--- config.mk ---
export PLATFORM = asap7
export DESIGN_NAME = xy_seq_ctrl
export DESIGN_NICKNAME = d
export VERILOG_FILES = /design/src/rtl/xy_seq_pkg.sv /design/src/rtl/xy_seq_ctrl.sv
export SDC_FILE = /design/constraint.sdc
export NUM_CORES = 1
export LEC_CHECK = 0
export BUFFER_PORTS_ARGS = -buffer_cell BUFx2_ASAP7_75t_R
export CORE_MARGIN = 1
export CORE_UTILIZATION = 35
export CORNER = BC
export CTS_CLUSTER_SIZE = 10
export DETAILED_ROUTE_END_ITERATION = 16
export GPL_ROUTABILITY_DRIVEN = 1
export SYNTH_ARGS = -nofsm -noshare
export SYNTH_HDL_FRONTEND = slang
export SYNTH_SLANG_ARGS = --single-unit
--- constraint.sdc ---
# times in ps, capacitances in fF
create_clock -name clk -period 500 [get_ports clk]
set_input_delay 25 -clock clk [delete_from_list [all_inputs] [get_ports clk]]
set_output_delay 25 -clock clk [all_outputs]
set_load 2 [all_outputs]
--- src/rtl/xy_seq_pkg.sv ---
// Shared types and constants for the x/y symbol sequencer.
// State encoding, symbol values and the target FSM's reset output level.
package xy_seq_pkg;

  typedef enum logic [2:0] {
    IDLE  = 3'd0,
    RST   = 3'd1,
    DRIVE = 3'd2,
    DRAIN = 3'd3,
    RESP  = 3'd4
  } state_t;

  localparam logic [1:0] SYM_00 = 2'b00;
  localparam logic [1:0] SYM_01 = 2'b01;
  localparam logic [1:0] SYM_10 = 2'b10;
  localparam logic [1:0] SYM_11 = 2'b11;

  localparam logic FSM_RESET_Z = 1'b1;

endpackage

--- src/rtl/xy_seq_ctrl.sv ---
// Sequencer that resets an external x/y Moore FSM, plays a symbol list into it
// one per clock and returns the captured z-trace on a valid/ready response.
module xy_seq_ctrl
  import xy_seq_pkg::*;
#(
  parameter int MAX_LEN = 8,
  parameter int LEN_W   = $clog2(MAX_LEN + 1)
) (
  input  logic                 clk,
  input  logic                 reset_b,
  input  logic                 cmd_valid,
  output logic                 cmd_ready,
  input  logic [LEN_W-1:0]     cmd_len,
  input  logic [2*MAX_LEN-1:0] cmd_sym,
  output logic                 fsm_rst_b,
  output logic                 fsm_x,
  output logic                 fsm_y,
  input  logic                 fsm_z,
  output logic                 rsp_valid,
  input  logic                 rsp_ready,
  output logic [MAX_LEN-1:0]   rsp_z,
  output logic [LEN_W-1:0]     rsp_len,
  output logic                 rsp_err
);

  localparam logic [LEN_W-1:0] MAX_LEN_L = LEN_W'(MAX_LEN);
  localparam logic [LEN_W-1:0] ONE       = LEN_W'(1);

  state_t                  state_reg, state_next;
  logic [LEN_W-1:0]        idx_reg, idx_next;
  logic [LEN_W-1:0]        len_reg;
  logic [MAX_LEN-1:0][1:0] sym_reg;
  logic [MAX_LEN-1:0]      z_reg;
  logic                    err_reg;
  logic                    ready_reg;
  logic                    valid_reg;
  logic                    rst_b_reg;
  logic [1:0]              xy_reg, xy_next;
  logic [LEN_W-1:0]        cap_sel;
  logic [MAX_LEN-1:0]      cap_mask;
  logic                    cmd_fire;
  logic                    rsp_fire;
  logic                    last_sym;

  // ready_reg is only ever high in IDLE, so it doubles as the state qualifier
  assign cmd_fire = cmd_valid && ready_reg;
  assign rsp_fire = valid_reg && rsp_ready;
  assign last_sym = (idx_reg == len_reg - ONE);

  always_comb begin
    state_next = state_reg;
    idx_next   = idx_reg;
    case (state_reg)
      IDLE: begin
        if (cmd_fire) begin
          state_next = (cmd_len == '0) ? RESP : RST;
        end
      end
      RST: begin
        state_next = DRIVE;
        idx_next   = '0;
      end
      DRIVE: begin
        if (last_sym) begin
          state_next = DRAIN;
        end else begin
          idx_next = idx_reg + ONE;
        end
      end
      DRAIN: begin
        state_next = RESP;
      end
      RESP: begin
        if (rsp_fire) begin
          state_next = IDLE;
        end
      end
      default: begin
        state_next = IDLE;
      end
    endcase
  end

  // Symbol for the coming cycle is looked up from the next index so the
  // registered x/y lines line up with the DRIVE cycle they belong to.
  always_comb begin
    xy_next = SYM_00;
    if (state_next == DRIVE) begin
      for (int i = 0; i < MAX_LEN; i++) begin
        if (idx_next == LEN_W'(i)) begin
          xy_next = sym_reg[i];
        end
      end
    end
  end

  // z seen in DRIVE cycle k belongs to symbol k-1; DRAIN picks up the last one.
  always_comb begin
    cap_sel  = (state_reg == DRAIN) ? idx_reg : idx_reg - ONE;
    cap_mask = '0;
    for (int i = 0; i < MAX_LEN; i++) begin
      cap_mask[i] = (cap_sel == LEN_W'(i));
    end
  end

  always_ff @(posedge clk or negedge reset_b) begin
    if (!reset_b) begin
      state_reg <= IDLE;
      idx_reg   <= '0;
      len_reg   <= '0;
      sym_reg   <= '0;
      z_reg     <= '0;
      err_reg   <= 1'b0;
      ready_reg <= 1'b0;
      valid_reg <= 1'b0;
      rst_b_reg <= 1'b0;
      xy_reg    <= SYM_00;
    end else begin
      state_reg <= state_next;
      idx_reg   <= idx_next;
      ready_reg <= (state_next == IDLE);
      valid_reg <= (state_next == RESP);
      rst_b_reg <= (state_next != RST);
      xy_reg    <= xy_next;
      case (state_reg)
        IDLE: begin
          if (cmd_fire) begin
            sym_reg <= cmd_sym;
            len_reg <= (cmd_len > MAX_LEN_L) ? MAX_LEN_L : cmd_len;
            err_reg <= (cmd_len == '0) || (cmd_len > MAX_LEN_L);
            z_reg   <= '0;
          end
        end
        RST: begin
          z_reg <= '0;
        end
        DRIVE: begin
          if (idx_reg == '0) begin
            if (fsm_z != FSM_RESET_Z) begin
              err_reg <= 1'b1;
            end
          end else begin
            z_reg <= z_reg | (cap_mask & {MAX_LEN{fsm_z}});
          end
        end
        DRAIN: begin
          z_reg <= z_reg | (cap_mask & {MAX_LEN{fsm_z}});
        end
        default: begin
        end
      endcase
    end
  end

  assign cmd_ready = ready_reg;
  assign fsm_rst_b = rst_b_reg;
  assign fsm_x     = xy_reg[1];
  assign fsm_y     = xy_reg[0];
  assign rsp_valid = valid_reg;
  assign rsp_z     = z_reg;
  assign rsp_len   = len_reg;
  assign rsp_err   = err_reg;

endmodule

Word-level counts from Yosys, hierarchy flattened
Cells that the tools add are included.
- register bits: 41
- latch bits: 0
- RAM bits: 0
- memory bits (read-only): 0
- input bits: 25
- output and inout port bits: 18
- logic and storage cells: 88
- memories: 0
- add/subtract/negate cells: 3
- multiply operators: 0
- div/mod/pow operators: 0
- $lt $le $gt $ge: 1
- equality and inequality tests: 26
- shift operators: 0
- mux-type cells: 25
- bitwise logic cells: 2
- reduce and logical (&&, ||, !) cells: 14
- operators with widths (kind ; count):
    equality test 4 x 3 -> 1 bit (second input constant) ; 8
    case mux 8 bit (4 select lines) ; 1
    two-way mux 2 bit ; 9
    equality test 4 x 2 -> 1 bit (second input constant) ; 4
    logical NOT 4 bit ; 4
    two-way mux 8 bit ; 2
    case mux 3 bit (5 select lines) ; 1
    two-way mux 3 bit ; 4
    two-way mux 4 bit ; 3
    equality test 3 x 2 -> 1 bit (second input constant) ; 3
    AND 8 bit ; 1
    equality test 4 x 1 -> 1 bit (second input constant) ; 2
    != test 2 bit (second input constant) ; 4
    OR 8 bit ; 1
    case mux 4 bit (2 select lines) ; 1
    subtractor 4 x 1 -> 4 bit (second input constant) ; 2
    equality test 3 bit (second input constant) ; 2
    logical NOT 3 bit ; 2
    adder 4 x 1 -> 4 bit (second input constant) ; 1
    equality test 4 bit ; 1
    > comparator 4 bit (second input constant) ; 1
    AND reduction 4 bit ; 1
    nonzero test 4 bit ; 1
    equality test 3 x 1 -> 1 bit (second input constant) ; 1
    other kinds (8) ; 11

Depth between registers and ports, before layout
Gate-level depths: netlist of run 1.
- depth in word-level cells: 14
- mapped depth: 10
- depth with buffers taken out: 9

Worst setup path before layout of run 1
OpenSTA, ideal clock, no wires.
- path type: register to register
- from: register len_reg[1], in the netlist rsp_len[1]
- to: register xy_reg[0]
- data arrival time: 245.3 ps
- data required time: 484.6 ps
- slack: 239.4 ps
- stages on the path, launching flop included: 10
- buffers on the path: 1
- cells stage by stage: DFFASRHQNx1 -> AND3x1 -> XOR2x2 -> OA211x2 -> BUFx3 -> OR4x1 -> AND2x2 -> AND2x4 -> AO221x1 -> AOI221x1
- word-level cells in the longest chain between the ends: 14
- elaborated cells on any way between the ends: 24
- RTL lines (item ; RTL line ; text):
    from (decl) ; xy_seq_ctrl.sv:31 ; logic [LEN_W-1:0] len_reg;
    from (signal assigned) ; xy_seq_ctrl.sv:129 ; len_reg <= (cmd_len > MAX_LEN_L) ? MAX_LEN_L : cmd_len;
    subtractor 4 x 1 -> 4 bit (*) ; xy_seq_ctrl.sv:48 ; assign last_sym = (idx_reg == len_reg - ONE);
    equality test 4 bit (*) ; xy_seq_ctrl.sv:48 ;
    two-way mux 4 bit ; xy_seq_ctrl.sv:64 ; if (last_sym) begin
    case mux 4 bit (2 select lines) ; xy_seq_ctrl.sv:53 ; case (state_reg)
    logical NOT 4 bit ; xy_seq_ctrl.sv:90 ; if (idx_next == LEN_W'(i)) begin
    two-way mux 2 bit (8 in a row) ; xy_seq_ctrl.sv:90 ;
    two-way mux 2 bit (*) ; xy_seq_ctrl.sv:88 ; if (state_next == DRIVE) begin
    named net xy_next[0] ; xy_seq_ctrl.sv:38 ; logic [1:0] xy_reg, xy_next;
    to (signal assigned) ; xy_seq_ctrl.sv:124 ; xy_reg <= xy_next;
    to (decl) ; xy_seq_ctrl.sv:38 ;
Mark *: on every way through the listed nets, which the timed path passes. The rest lies on a longest branch.
A chain may end at the register's enable or synchronous reset.

Final worst setup path of run 1
- from: register idx_reg[1]
- to: register xy_reg[1]
- word-level cells in the longest chain between the ends: 13
- elaborated cells on any way between the ends: 24
- RTL lines (item ; RTL line ; text):
    from (decl) ; xy_seq_ctrl.sv:30 ; logic [LEN_W-1:0] idx_reg, idx_next;
    from (signal assigned) ; xy_seq_ctrl.sv:120 ; idx_reg <= idx_next;
    adder 4 x 1 -> 4 bit or equality test 4 bit (tied branches) ; xy_seq_ctrl.sv:67, xy_seq_ctrl.sv:48 ;
    two-way mux 4 bit ; xy_seq_ctrl.sv:64 ;
    case mux 4 bit (2 select lines) ; xy_seq_ctrl.sv:53 ;
    logical NOT 4 bit ; xy_seq_ctrl.sv:90 ;
    two-way mux 2 bit (8 in a row) ; xy_seq_ctrl.sv:90 ;
    two-way mux 2 bit (*) ; xy_seq_ctrl.sv:88 ;
    named net xy_next[1] ; xy_seq_ctrl.sv:38 ;
Marked as above.

==> results.toml, run 1 <==
[floorplanning]
io_pins = 43
die_area_um2 = 154
start_util_pct = 35.7
placeableCoreArea_um2 = 106
num_rows = 38
die_w_um = 12.4
die_h_um = 12.4

[placement]
port-buffer-count = 42
detailed_place_hpwl_um = 589
gp_congestion = 0.583
place_area_um2 = 43.8
placed_cells = 428

[power]
leakage_nw = 22.7
pwr_density_cell_nw_per_um2 = 20400
p_total_w = 0.000930
vdd_ir_drop_max_uv = 4930

[hold_path]
min-delay-path-class = "primary input to async pin"

[synth]
yosys_warnings = 1
synth_comb_area_leader = "simple AND/OR/NAND/NOR gates"
syn_inst = 285
synth_simple_gate_area_share_pct = 25.9
syn_area_um2 = 38.0
synthAdderAreaFrac_pct = 0
synth_cell_types = 34
synth_compound_area_share_pct = 22.4
yosys.area_share.xor_xnor_pct = 4.29
ys_ff_latch = 40
synth_area_per_cell_um2 = 0.133
synth-seq-area-share_pct = 39.9

[grt]
grt_start_max_net_pins = 41
grt_usage_pct = 6.46
grt_pass1_vias = 2717
grt_overflow = 0
grt_pass1_wl_mm = 1.29

[cells_and_area]
layout.cells.most_common_list = "BUFx2, DFFASRHQNx1, TIEHIx1"
multiInputGateArea_um2 = 20.0
finalNonFillerCells = 449
largest_reg_flops = 16
regArea_um2 = 15.2
num-nets-final = 398
syn_to_final_growth_pct = 19.7
drive_gt1_share_pct = 31.1
fin_area_um2 = 45.5
fillers = 597
n_antenna_cell = 0
final_common_cell = "BUFx2"

[clocking]
htreeDepth = 2
cts_tree = "built"
cts_buffer_depth = 2
clock-root-buffer = "BUFx2"
cts.sinks = 40
hold_buffers = 14
cts_setup_buffers = 0
clock_latency_ps = 39
cts_made_buffers = 5
ctsResizeCount = 0
clkSlewWorstSetupHoldPaths_ps = 27

[sta]
fmax_ghz = 3.12
relSlewSlack_pct = 30.4
final.setup_skew_ps = 3.59
min_period_ps = 321
setup_viol = 0
worstMarginPinSlew_ps = 223
slew_viol_final = 0
hold_viol_final = 0
fin_crit_sh_pct = 64.2
grt_setup_unrepaired = "no"
setup_tns_ps = 0

[worst_setup_path]
reg2reg_setup_slack_ps = 179
critPathCaptureType = "register"
r2r-start = "idx_reg[1]"
critPathKind = "register to register"
arrival_ps = 347
crit_start = "idx_reg[1]"
worstPathRequired_ps = 526
critPathLaunchType = "register"
r2r-end = "xy_reg[1]"
crit_fanout = 19
ff2ff_path_depth = 8

[route]
viasPerCell = 6.45
detail-route-antenna-nets = 0
wl_per_cell_um = 1.76
wirelength_um = 788
drt-initial-drc-count = 31
first_pass_iters = 3
vias = 2897
route.detailed.drc = 0

[run_status]
status = "finished clean"

[job]
cap_viol_max_count = 0
-- final cells by class --
| cell class | count | area share [%] |
|---|---|---|
| tie | 40 | 3.84 |
| multi-input combinational | 194 | 43.9 |
| inverter | 36 | 3.52 |
| tap | 76 | 4.87 |
| sequential | 40 | 33.3 |
| timing repair buffer | 56 | 8.97 |
| clock buffer | 7 | 1.57 |
-- kinds of logic after synthesis --
group	count (synthesis)
xor+xnor	10
buf+inv	50
flops	40
other cells	1
compound gates	75
simple gates	109
-- layer usage --
| layer | vias to the layer above | GRT usage [%] | wire (um) |
|---|---|---|---|
| M7 | - | 0 | 0 |
| M3 | 145 | 13.2 | 389 |
| M1 | 1118 | - | - |
| M5 | 0 | 2.10 | 32 |
| M2 | 1602 | 14.1 | 299 |
| M6 | 0 | 0 | 0 |
| M4 | 32 | 2.16 | 67 |
-- worst max path at each step --
stage                end  slack, ps  depth (start not counted)
2_1_floorplan  xy_reg[0]        239                          9
3_3_place_gp   xy_reg[0]        192                          8
3_5_place_dp   xy_reg[1]        188                          8
4_1_cts        xy_reg[1]        184                          8
5_1_grt        xy_reg[1]        174                          8
6_report       xy_reg[1]        179                          8
-- stage by stage --
stage / hold slack, ps / utilization, % / worst slack (ps)
floorplan: 8.10 / - / 239
global placement: 39.7 / 41.2 / 192
detailed placement: 39.8 / 41.2 / 188
CTS: 3.21 / 42.8 / 184
global route: 1.56 / 42.8 / 174
finish: 1.72 / 42.8 / 179
-- synthesized netlist by cell type --
master / n / area [um2]
AND2x2: 12 / 1.05
AND2x4: 1 / 0.146
AND3x1: 17 / 1.49
AND4x1: 6 / 0.612
AND5x1: 1 / 0.117
AO211x2: 1 / 0.233
AO21x1: 35 / 3.06
AO221x1: 4 / 0.583
AO31x2: 2 / 0.467
AOI211x1: 1 / 0.175
AOI221x1: 2 / 0.408
AOI22x1: 3 / 0.437
BUFx2: 9 / 0.656
BUFx3: 3 / 0.262
BUFx6f: 2 / 0.292
DFFASRHQNx1: 40 / 15.2
INVx1: 35 / 1.53
INVx3: 1 / 0.0729
NAND2x1: 14 / 1.22
NOR2x1: 24 / 2.10
OA211x2: 9 / 1.05
OA21x2: 12 / 1.22
OA31x2: 1 / 0.219
OA33x2: 2 / 0.292
OAI21x1: 2 / 0.233
OAI22x1: 1 / 0.146
OR2x2: 4 / 0.350
OR3x1: 22 / 1.92
OR4x1: 7 / 0.714
OR5x1: 1 / 0.117
TIEHIx1: 1 / 0.0437
XNOR2x1: 2 / 0.350
XNOR2x2: 5 / 0.802
XOR2x2: 3 / 0.481
-- critical path, cell delays in order, from the launching register on --
cell and delay [ps]:
DFFASRHQNx1 90, XOR2x2 36, AND3x1 17, OA211x2 38, OA211x2 32, OA211x2 35, AND2x4 17, AO221x1 22
AOI221x1 12
-- power breakdown --
part | leakage (nW) | internal, W | switching [W]
sequential | 4.43 | 0.000189 | 0.0000667
combinational | 17.8 | 0.000299 | 0.000305
clock | 0.522 | 0.0000315 | 0.0000386
(Power assumes the default switching activity.)
==> inputs of run 2 (changes only) <==
clock period = 280 ps   (was 500 ps; I/O delays follow)
==> results.toml, run 2 (synthesis gave the netlist of run 1 again) <==
[run_status]
status = "finished clean"

[placement]
placed_cells = 444
detailed_place_hpwl_um = 616
port-buffer-count = 42
gp_congestion = 0.596

[worst_setup_path]
crit_buf_inv = 0
crit_start = "rsp_len[1]"
critPathKind = "register to register"
worstPathRequired_ps = 307
r2r-start = "rsp_len[1]"
crit_top_cell = "OA211x2"
critPathLaunchType = "register"
cp_top_family = "compound AO/OA/AOI/OAI gates"
ff2ff_path_depth = 8
cp_cell_sequence = "AND3x1, XNOR2x2, OR4x1, OA211x2, OA211x2, AND2x4, AO221x1, AOI221x1"
crit_fanout = 5
reg2reg_setup_slack_ps = 6
critPathCaptureType = "register"
r2r-end = "xy_reg[0]"
slowest_stage = "DFFASRHQNx1"
arrival_ps = 301
slowest_delay_ps = 59

[clocking]
cts_tree = "built"
clock_latency_ps = 41
htreeDepth = 2
clkSlewWorstSetupHoldPaths_ps = 29
cts.sinks = 40
cts_buffer_depth = 2
clock-root-buffer = "BUFx2"
cts_made_buffers = 5

[grt]
m2_usage_pct = 14.6
grt_busiest_layer = "M2"
grt_start_max_net_pins = 41
grt_pass1_wl_mm = 1.30
use_m4_pct = 1.76
grt_pass1_vias = 2787
grt_overflow = 0
use_m3_pct = 13.7
grt_usage_pct = 6.47

[power]
p_comb_share_pct = 69.4
leakage_nw = 25.5
p_sw_share_pct = 43.1
seq_power_share_pct = 23.3
p_sw_w = 0.000759
p_int_w = 0.00100
pwr_density_cell_nw_per_um2 = 35900
power_frac_clock_pct = 7.3
vdd_ir_drop_max_uv = 8530

[route]
first_pass_iters = 3
wl_per_cell_um = 1.63
drt-initial-drc-count = 39
viasPerCell = 6.06
vias = 2981
wirelength_um = 804
route.detailed.drc = 0
detail-route-antenna-nets = 0

[sta]
slew_viol_final = 0
setup_viol = 0
whs_ps = 1.88
final.setup_skew_ps = 4.04
min_period_ps = 274
fmax_ghz = 3.65
worstMarginPinSlew_ps = 131
hold_viol_final = 0
relSlewSlack_pct = 59.0
fin_crit_sh_pct = 97.9

[cells_and_area]
utilization_pct = 46.1
n_antenna_cell = 0
num-nets-final = 440
layout.cells.most_common_list = "BUFx2, DFFASRHQNx1, TIEHIx1"
largest_reg_flops = 16
syn_to_final_growth_pct = 28.8
finalNonFillerCells = 492
drive_gt1_share_pct = 38.2
final_common_cell = "BUFx2"

[hold_path]
hold_depth = 4
min_from = "fsm_z"
min-delay-path-class = "primary input to register"
min_to = "rsp_err"

[floorplanning]
die_area_um2 = 154
io_pins = 43
num_rows = 38
die_h_um = 12.4
placeableCoreArea_um2 = 106
die_w_um = 12.4
start_util_pct = 35.7

[job]
cap_viol_max_count = 0
run 2: worst reg2reg max path, stage delays in order (launching register included):
cell,delay [ps]
DFFASRHQNx1,59
AND3x1,27
XNOR2x2,28
OR4x1,31
OA211x2,32
OA211x2,33
AND2x4,17
AO221x1,23
AOI221x1,12
run 2: per-layer routing:
layer | wire length (um) | vias to the layer above
M1 | - | 1201
M2 | 322 | 1620
M3 | 402 | 133
M4 | 56 | 27
M5 | 22 | 0
M6 | 0 | 0
M7 | 0 | -
run 2: per-stage QoR:
stage / setup slack [ps] / power (W) / cell area (um2) / setup TNS (ps)
floorplan: 19.4 / 0.00142 / 39.7 / 0
global placement: 10.5 / 0.00158 / 45.2 / 0
detailed placement: 6.44 / 0.00158 / 45.2 / 0
CTS: 1.63 / 0.00173 / 48.6 / 0
global route: -0.610 / 0.00183 / 49.0 / -0.610
finish: 5.89 / 0.00176 / 49.0 / 0
run 2: power by group through the flow:
stage,clock network (W),registers [W],logic [W]
floorplan,0,0.000406,0.00101
global placement,0,0.000418,0.00116
detailed placement,0,0.000419,0.00117
CTS,0.000132,0.000413,0.00118
global route,0.000137,0.000419,0.00127
finish,0.000128,0.000410,0.00122
run 2: worst max path at each step:
stage                           end  slack (ps)  cells after the start
after detailed placement  xy_reg[1]           6                      9
after floorplan           xy_reg[0]          19                      9
after global placement    xy_reg[0]          11                      9
final                     xy_reg[0]           6                      8
after CTS                 xy_reg[0]           2                      9
after global routing      xy_reg[0]        -0.6                      8
run 2: final cells by class:
type,count,area (um2)
Clock inverter,2,0.160
Fill cell,580,57.4
Multi-Input combinational cell,194,20.0
Tie cell,40,1.75
Sequential cell,40,15.2
Inverter,36,1.60
Clock buffer,6,0.598
Timing Repair Buffer,98,7.49
Tap cell,76,2.22
run 2: timing repair:
action,4_1_cts,5_1_grt
hold buffers,36,0
hold endpoints to repair,54,0
endpoints found under the setup margin,0,2
setup buffers,0,4
resized for setup,0,2
